==> src/rtl/phy_link_pkg.sv <==
// Shared definitions for the PHY transmit link scheduler: state encoding,
// default symbols and lane count.
package phy_link_pkg;

    typedef enum logic [1:0] {
        ST_RESET  = 2'b00,
        ST_TRAIN  = 2'b01,
        ST_ACTIVE = 2'b10
    } link_state_t;

    localparam logic [7:0] COMMA_DEFAULT = 8'hBC;
    localparam logic [7:0] IDLE_DEFAULT  = 8'h7C;
    localparam int         NUM_LANES     = 4;

endpackage

==> src/rtl/rr_arbiter4.sv <==
// Four-way round-robin arbiter: grants the first requester found after the
// pointer position, wrapping around.
module rr_arbiter4
    import phy_link_pkg::*;
(
    input  logic [3:0] req,
    input  logic [1:0] ptr,
    output logic [3:0] grant,
    output logic [1:0] index,
    output logic       any_grant
);

    logic [1:0] cand;

    // The last candidate (k = 4) wraps back to the pointer lane itself.
    always_comb begin
        grant     = '0;
        index     = ptr;
        any_grant = 1'b0;
        cand      = ptr;
        for (int k = 1; k <= NUM_LANES; k++) begin
            cand = ptr + 2'(k);
            if (!any_grant && req[cand]) begin
                grant[cand] = 1'b1;
                index       = cand;
                any_grant   = 1'b1;
            end
        end
    end

endmodule

==> src/rtl/phy_link_sched.sv <==
// Transmit link controller: trains the link with commas until RX lock, then
// round-robin schedules four lane holding registers onto the serializer.
module phy_link_sched
    import phy_link_pkg::*;
#(
    parameter int         SYNC_CYCLES = 4,
    parameter int         LOSS_CYCLES = 8,
    parameter logic [7:0] COMMA       = COMMA_DEFAULT,
    parameter logic [7:0] IDLE_SYM    = IDLE_DEFAULT
) (
    input  logic       clk_f,
    input  logic       reset,
    input  logic [7:0] data_in_0,
    input  logic [7:0] data_in_1,
    input  logic [7:0] data_in_2,
    input  logic [7:0] data_in_3,
    input  logic       valid_in_0,
    input  logic       valid_in_1,
    input  logic       valid_in_2,
    input  logic       valid_in_3,
    output logic       ready_0,
    output logic       ready_1,
    output logic       ready_2,
    output logic       ready_3,
    input  logic       rx_sync,
    output logic [7:0] tx_data,
    output logic       tx_k,
    output logic       tx_valid,
    output logic [1:0] tx_lane,
    output logic       link_up,
    output logic [1:0] state
);

    localparam int SYNC_W = $clog2(SYNC_CYCLES + 1);
    localparam int LOSS_W = $clog2(LOSS_CYCLES + 1);
    localparam logic [SYNC_W-1:0] SYNC_LAST = SYNC_W'(SYNC_CYCLES - 1);
    localparam logic [SYNC_W-1:0] SYNC_MAX  = SYNC_W'(SYNC_CYCLES);
    localparam logic [LOSS_W-1:0] LOSS_LAST = LOSS_W'(LOSS_CYCLES - 1);

    link_state_t       state_q;
    logic [SYNC_W-1:0] sync_cnt;
    logic [LOSS_W-1:0] loss_cnt;
    logic [1:0]        ptr;
    logic [3:0]        full;
    logic [7:0]        hold [NUM_LANES];
    logic [7:0]        din  [NUM_LANES];
    logic [3:0]        vin;
    logic [3:0]        grant;
    logic [3:0]        grant_en;
    logic [1:0]        grant_idx;
    logic              any_grant;

    assign din[0] = data_in_0;
    assign din[1] = data_in_1;
    assign din[2] = data_in_2;
    assign din[3] = data_in_3;
    assign vin    = {valid_in_3, valid_in_2, valid_in_1, valid_in_0};

    assign ready_0 = ~full[0];
    assign ready_1 = ~full[1];
    assign ready_2 = ~full[2];
    assign ready_3 = ~full[3];

    assign state    = state_q;
    assign grant_en = (state_q == ST_ACTIVE) ? grant : 4'b0000;

    rr_arbiter4 u_arb (
        .req       (full),
        .ptr       (ptr),
        .grant     (grant),
        .index     (grant_idx),
        .any_grant (any_grant)
    );

    // A full register cannot accept, so grant and accept never collide on one lane.
    always_ff @(posedge clk_f or posedge reset) begin
        if (reset) begin
            full <= '0;
            for (int i = 0; i < NUM_LANES; i++) begin
                hold[i] <= '0;
            end
        end else begin
            for (int i = 0; i < NUM_LANES; i++) begin
                if (grant_en[i]) begin
                    full[i] <= 1'b0;
                end else if (vin[i] && !full[i]) begin
                    full[i] <= 1'b1;
                    hold[i] <= din[i];
                end
            end
        end
    end

    always_ff @(posedge clk_f or posedge reset) begin
        if (reset) begin
            state_q  <= ST_RESET;
            sync_cnt <= '0;
            loss_cnt <= '0;
            ptr      <= 2'd3;
            tx_data  <= IDLE_SYM;
            tx_k     <= 1'b1;
            tx_valid <= 1'b0;
            tx_lane  <= 2'd0;
            link_up  <= 1'b0;
        end else begin
            case (state_q)
                ST_RESET: begin
                    state_q <= ST_TRAIN;
                end
                ST_TRAIN: begin
                    tx_data  <= COMMA;
                    tx_k     <= 1'b1;
                    tx_valid <= 1'b0;
                    loss_cnt <= '0;
                    if (rx_sync) begin
                        if (sync_cnt == SYNC_LAST) begin
                            state_q <= ST_ACTIVE;
                            link_up <= 1'b1;
                        end
                        if (sync_cnt != SYNC_MAX) begin
                            sync_cnt <= sync_cnt + 1'b1;
                        end
                    end else begin
                        sync_cnt <= '0;
                    end
                end
                ST_ACTIVE: begin
                    if (any_grant) begin
                        tx_data  <= hold[grant_idx];
                        tx_k     <= 1'b0;
                        tx_valid <= 1'b1;
                        tx_lane  <= grant_idx;
                        ptr      <= grant_idx;
                    end else begin
                        tx_data  <= IDLE_SYM;
                        tx_k     <= 1'b1;
                        tx_valid <= 1'b0;
                    end
                    // Retrain on a sustained run of lost sync; buffered bytes wait.
                    if (rx_sync) begin
                        loss_cnt <= '0;
                    end else if (loss_cnt == LOSS_LAST) begin
                        state_q  <= ST_TRAIN;
                        link_up  <= 1'b0;
                        sync_cnt <= '0;
                        loss_cnt <= '0;
                    end else begin
                        loss_cnt <= loss_cnt + 1'b1;
                    end
                end
                default: begin
                    state_q <= ST_RESET;
                end
            endcase
        end
    end

endmodule

==> config.mk <==
export PLATFORM = asap7
export DESIGN_NAME = phy_link_sched
export DESIGN_NICKNAME = d
export VERILOG_FILES = /design/src/rtl/phy_link_pkg.sv /design/src/rtl/rr_arbiter4.sv /design/src/rtl/phy_link_sched.sv
export SDC_FILE = /design/constraint.sdc
export NUM_CORES = 1
export LEC_CHECK = 0
export BUFFER_PORTS_ARGS = -buffer_cell BUFx2_ASAP7_75t_R
export CAP_MARGIN = 30
export CELL_PAD_IN_SITES_DETAIL_PLACEMENT = 1
export CELL_PAD_IN_SITES_GLOBAL_PLACEMENT = 2
export CORE_MARGIN = 1
export CORE_UTILIZATION = 30
export CORNER = TC
export DETAILED_ROUTE_END_ITERATION = 10
export GPL_TIMING_DRIVEN = 1
export PLACE_DENSITY = 0.66
export SLEW_MARGIN = 20
export SYNTH_ARGS = -nofsm -noshare
export SYNTH_HDL_FRONTEND = slang
export SYNTH_SLANG_ARGS = --single-unit
==> constraint.sdc <==
# times in ps, capacitances in fF
create_clock -name clk_f -period 391 [get_ports clk_f]
set_clock_uncertainty 15 [all_clocks]
set_input_delay 0 -clock clk_f [delete_from_list [all_inputs] [get_ports clk_f]]
set_output_delay 0 -clock clk_f [all_outputs]
set_load 0.5 [all_outputs]
==> metrics.txt, run 1 <==
status=finished, final reports clean; crit path max fanout=10; IO buf count=57; area of the multi-input gates=24.8 µm²; Routed WL=1340 µm; total clock buffers created by CTS=9; Finished Layout Cells=737; unrepaired setup endpoints after global routing=no; period utilization=0.913; gpl congestion=0.553; headroom to the max-slew limit=0.510; DP Area=60.6 µm²; Bufs and invs on worst path=1; Worst-Skew Late Latency=62 ps; total power=0.680 mW; most common cell after layout, fill and taps aside=BUFx2; fin util=0.434; die area=230 µm²; Initial Util=0.306; initial drt markers=121; Die Width=15.2 µm; share of cells above drive strength 1=0.505; GRT overflow=0; ANT cells=0; PwrDens=9200 nW/µm²; leading register cell type out of synthesis=DFFASRHQNx1; HPWL Detailed=902 µm; Max Cap Violations=0; cell count after synthesis=367; Synth Register Bits=60; M4 WL=56 µm; CP startpoint kind=register; Cells after DPL=569; Slowest cell on crit path=DFFASRHQNx1; Max clock buf depth=2; first-pass GRT wire length=2110 µm; post_cts resized=0; FF+latch area=22.7 µm²; Post-synth ARST share=1.00; dpl ws=39.4 ps; final hold vios=0; Synth top area share=0.438; delay-heaviest family, CP=compound AO/OA/AOI/OAI gates; Setup TNS Final=0 ps; Syn Std Cell Area=52.0 µm²; Max Freq=2800 MHz; FILL cells=1162; fin crit period=357 ps; # hold bufs at CTS=118; Unique masters post-synth=34; Peak supply drop=2.29 mV; Synth Area per Inst=0.142 µm²; Design Area, Final=73.8 µm²; setup violators final=0; # rows=48; final routed DRC violation total=0; max layer used=M5; pin count of the biggest net entering global routing=24; Max Slew Vio Count=0; required time at the worst-slack endpoint=432 ps; M3 WL=681 µm; Clock Tree Root=BUFx4; most frequent cells in the layout=BUFx2, DFFASRHQNx1, TIEHIx1, NAND2x1, INVx1; Hold Path Class=in -> reg; via-per-instance ratio=5.94; largest stage delay on the critical path=88 ps; gr usage total=0.0729; TritonCTS clock tree=done; Area contributors post-synth=DFFASRHQNx1, OA21x2, NAND2x1, INVx1, AO21x1; area grow syn2layout=42.1%; Boundary Pins=58; Clk pin slew, worst setup/hold paths=20 ps; crit-path cells=INVx1, AO22x1, AO221x1, AOI221x1, OR4x2; Die H=15.2 µm; drt pass-1 iters=4; leak pwr=60.0 nW; register area share after synthesis=0.438; setup ws final=33.9 ps; via count=4379; Layout Nets=675; tightest hold margin=8.23 ps; Setup Fix Bufs, Post-CTS=0; Num Clock Sinks=60; number of global-route vias before repair=4380; WL/cell=1.81 µm; CP arrival=398 ps; synth warn=1; H-tree Lvls=3; M2 Routed Length=553 µm; WS Path Type=reg -> reg; Routed Antenna Nets=0; Synth area leader=DFFASRHQNx1; Critical Path Sink Type=register; core outline area=170 µm²; worst slew pin tran=157 ps
worst reg2reg max path: stages, from the launching register on:
cell and delay (ps):
DFFASRHQNx1 88, INVx1 44, AO22x1 52, AO221x1 73, AOI221x1 32, OR4x2 48
cells by family (layout without fill, tap and decap cells):
group                  count (synthesis)  after routing  synth area share
other                                  1             60          0.000842
AND/OR/NAND/NOR                      126            126             0.229
buffers and inverters                 74            289            0.0836
flip-flops                            60             60             0.438
XOR/XNOR                               1              1           0.00309
AO/OA/AOI/OAI                        105            105             0.246
synthesized netlist by cell type, types with 7 or more instances:
cell type / n
AND2x2: 18
OA21x2: 45
OR4x1: 11
AOI221x1: 9
BUFx2: 15
AND3x1: 7
OR3x1: 8
DFFASRHQNx1: 60
INVx1: 48
AND4x1: 13
NAND2x1: 48
AO21x1: 23
state kept, by name (all words and copies together), names as in the netlist:
| register | count |
|---|---|
| full | 4 |
| tx_data | 8 |
| tx_k | 1 |
| link_up | 1 |
| loss_cnt | 4 |
| sync_cnt | 3 |
| state | 2 |
| tx_lane | 2 |
| tx_valid | 1 |
| ptr | 2 |
| hold | 32 |
cell type report:
cell class                      count  share of cell area
Multi-Input combinational cell    232               0.336
Sequential cell                    60               0.308
Timing Repair Buffer              223               0.223
Tap cell                           96              0.0379
Tie cell                           60              0.0355
Inverter                           50              0.0304
Clock buffer                       15              0.0278
Clock inverter                      1             0.00118
power breakdown:
group	internal, mW	switching, mW	leakage [nW]
sequential	0.201	0.0323	11.1
combinational	0.133	0.146	46.1
clock	0.0997	0.0680	2.81
metal layers:
| layer | vias to the layer above | global-route usage |
|---|---|---|
| M7 | - | 0 |
| M6 | 0 | 0 |
| M5 | 0 | 0.0253 |
| M4 | 46 | 0.0176 |
| M3 | 138 | 0.153 |
| M2 | 2441 | 0.159 |
| M1 | 1754 | - |
worst paths after layout:
kind / start / to / slack, ps / cells after the start
max: ptr[0] / tx_data[0] / 34 / 5
min: valid_in_2 / full[2] / 8 / 7
max reg2reg: ptr[0] / tx_data[0] / 34 / 5
min reg2reg: link_up / link_up / 45 / 1
max in group asynchronous: reset / hold[3] / 242 / 7
min in group asynchronous: reset / sync_cnt[0] / 16 / 6
No activity file was read; power rests on OpenSTA's default activity.
==> run 2: changes to the inputs <==
CORE_UTILIZATION = 25   (was 30)
PLACE_DENSITY = 0.58   (was 0.66)
==> run 2 against run 1 <==
Against the previous run: count of clock-buffer cells in the layout is 2 lower; register-to-register slack better by 8 ps; worst hold slack got worse by 3.1 ps; sequential cell count is the same; largest power group unchanged; sequential share of layout area rose by 0.13 points.
==> metrics.txt, run 2 (synthesis gave the netlist of run 1 again) <==
Critical Path Sink Type=register; Initial Util=0.253 (-0.0528); IO buf count=57 (unchanged); Max Freq=2870 MHz (+2.3%); status=finished, final reports clean; drt pass-1 iters=3 (-1); ANT cells=0 (unchanged); Die H=16.4 µm (+8.3%); die area=270 µm² (+17%); GRT overflow=0 (unchanged); crit-path cells=INVx2, AO22x1, BUFx3, AOI221x1, AND4x1, OR4x2; DP Area=60.9 µm² (+0.48%); Peak supply drop=2.03 mV (-11%); M2 Routed Length=572 µm (+3.4%); number of global-route vias before repair=4338 (-0.96%); fin util=0.358 (-0.0765); period utilization=0.892 (-0.0210); crit path max fanout=11 (+1); initial drt markers=85 (-30%); Routed WL=1390 µm (+4.0%); gpl congestion=0.541 (-2.2%); setup violators final=0 (unchanged); most frequent cells in the layout=BUFx2, DFFASRHQNx1, TIEHIx1, NAND2x1, INVx1; delay-heaviest family, CP=compound AO/OA/AOI/OAI gates; Worst-Skew Late Latency=63 ps (about the same); M4 WL=60 µm (+7.1%); via count=4438 (+1.3%); Finished Layout Cells=744 (+0.95%); reg-to-reg slack, setup=42 ps (+8 ps); Setup Fix Bufs, Post-CTS=0 (unchanged); Max clock buf depth=2 (unchanged); H-tree Lvls=3 (unchanged); Most flops, register=hold; Clk pin slew, worst setup/hold paths=21 ps (about the same); Slowest cell on crit path=DFFASRHQNx1; required time at the worst-slack endpoint=433 ps (about the same); FILL cells=1296 (+12%); gr usage total=0.0650 (-0.00797); Setup TNS Final=0 ps (unchanged); M3 WL=711 µm (+4.4%); Largest regs=hold (32), tx_data (8); pin count of the biggest net entering global routing=47 (+96%); fin crit period=349 ps (-8.20 ps); WL/cell=1.87 µm (+3.0%); largest stage delay on the critical path=96 ps (+8 ps); via-per-instance ratio=5.97 (+0.39%); worst slew pin tran=228 ps (+71.4 ps); first-pass GRT wire length=2160 µm (+2.5%); PwrDens=8950 nW/µm² (-2.7%); area grow syn2layout=41.5%; Bufs and invs on worst path=2 (+1); headroom to the max-slew limit=0.287 (-0.223); unrepaired setup endpoints after global routing=no; max layer used=M5; most common cell after layout, fill and taps aside=BUFx2; Routed Antenna Nets=0 (unchanged); CP startpoint kind=register; TritonCTS clock tree=done; total power=0.658 mW (-3.1%); Max Cap Violations=0 (unchanged); Boundary Pins=58 (unchanged); WS Path Type=reg -> reg; total clock buffers created by CTS=9 (unchanged); share of cells above drive strength 1=0.503 (-0.00233); max FFs per register=32 (unchanged); core outline area=206 µm² (+21%); Hold Path Class=in -> async; Layout Nets=672 (-0.44%); final hold vios=0 (unchanged); Num Clock Sinks=60 (unchanged); CP arrival=391 ps (-8 ps); final routed DRC violation total=0 (unchanged); Clock Tree Root=BUFx4; Cells after DPL=579 (+1.8%); Design Area, Final=73.5 µm² (-0.41%); Max Slew Vio Count=0 (unchanged); leak pwr=59.0 nW (-1.6%); # rows=53 (+10%); Die Width=16.4 µm (+8.3%); HPWL Detailed=952 µm (+5.6%)
## run 2: cell count changes in the layout (fill, tap and decap cells not counted), sizes merged
| cell | before | now |
|---|---|---|
| BUF | 238 | 233 |
| INV | 51 | 53 |
## run 2: where the power goes
group / switching [mW] / internal, mW / total, mW / leakage (nW)
clock network: 0.0696 / 0.0743 / 0.144 / 2.16
logic: 0.148 / 0.135 / 0.283 / 45.7
registers: 0.0302 / 0.201 / 0.231 / 11.1
total: 0.248 / 0.411 / 0.658 / 59.0
## run 2: cell type report
type / instances / area (µm²) / share of cell area
Tie cell: 60 / 2.62 / 0.0357
Timing Repair Buffer: 220 / 16.2 / 0.221
Clock buffer: 13 / 1.55 / 0.0210
Inverter: 50 / 2.25 / 0.0305
Clock inverter: 3 / 0.219 / 0.00297
Tap cell: 106 / 3.09 / 0.0420
Multi-Input combinational cell: 232 / 24.8 / 0.338
Sequential cell: 60 / 22.7 / 0.309
## run 2: routing by layer
metal  track usage  up-vias
M7               0        -
M6               0        0
M5          0.0216        0
M4          0.0185       45
M3           0.136      147
M2           0.140     2498
M1               -     1748
## run 2: repair_timing
action,4_1_cts,5_1_grt
resized for setup,0,0
endpoints found under the hold margin,82,29
hold buffers,120,29
setup endpoints to repair,0,0
## run 2: through the flow
step / hold slack [ps] / setup WS (ps)
after floorplan: -4.51 / 93.6
after global placement: 12.2 / 47.6
after detailed placement: 12.4 / 44.7
after CTS: -10.0 / 39.9
after global routing: 4.51 / 29.7
final: 5.13 / 42.1
## run 2: final timing paths
path,from,end,cells past startpoint
worst max-delay path,full[3],tx_data[0],6
worst min-delay path,reset,loss_cnt[1],4
worst max register to register,full[3],tx_data[0],6
worst min register to register,link_up,link_up,1
max in group asynchronous,reset,hold[10],5
min in group clk_f,valid_in_2,full[2],7
## run 2: worst reg2reg max path: cells and delay by family, from the launching register on
kind,cells,stage delay [ps]
buffers and inverters,2,53
AOI/OAI and AO/OA,2,98
and+or+nand+nor,2,81
DFF,1,96
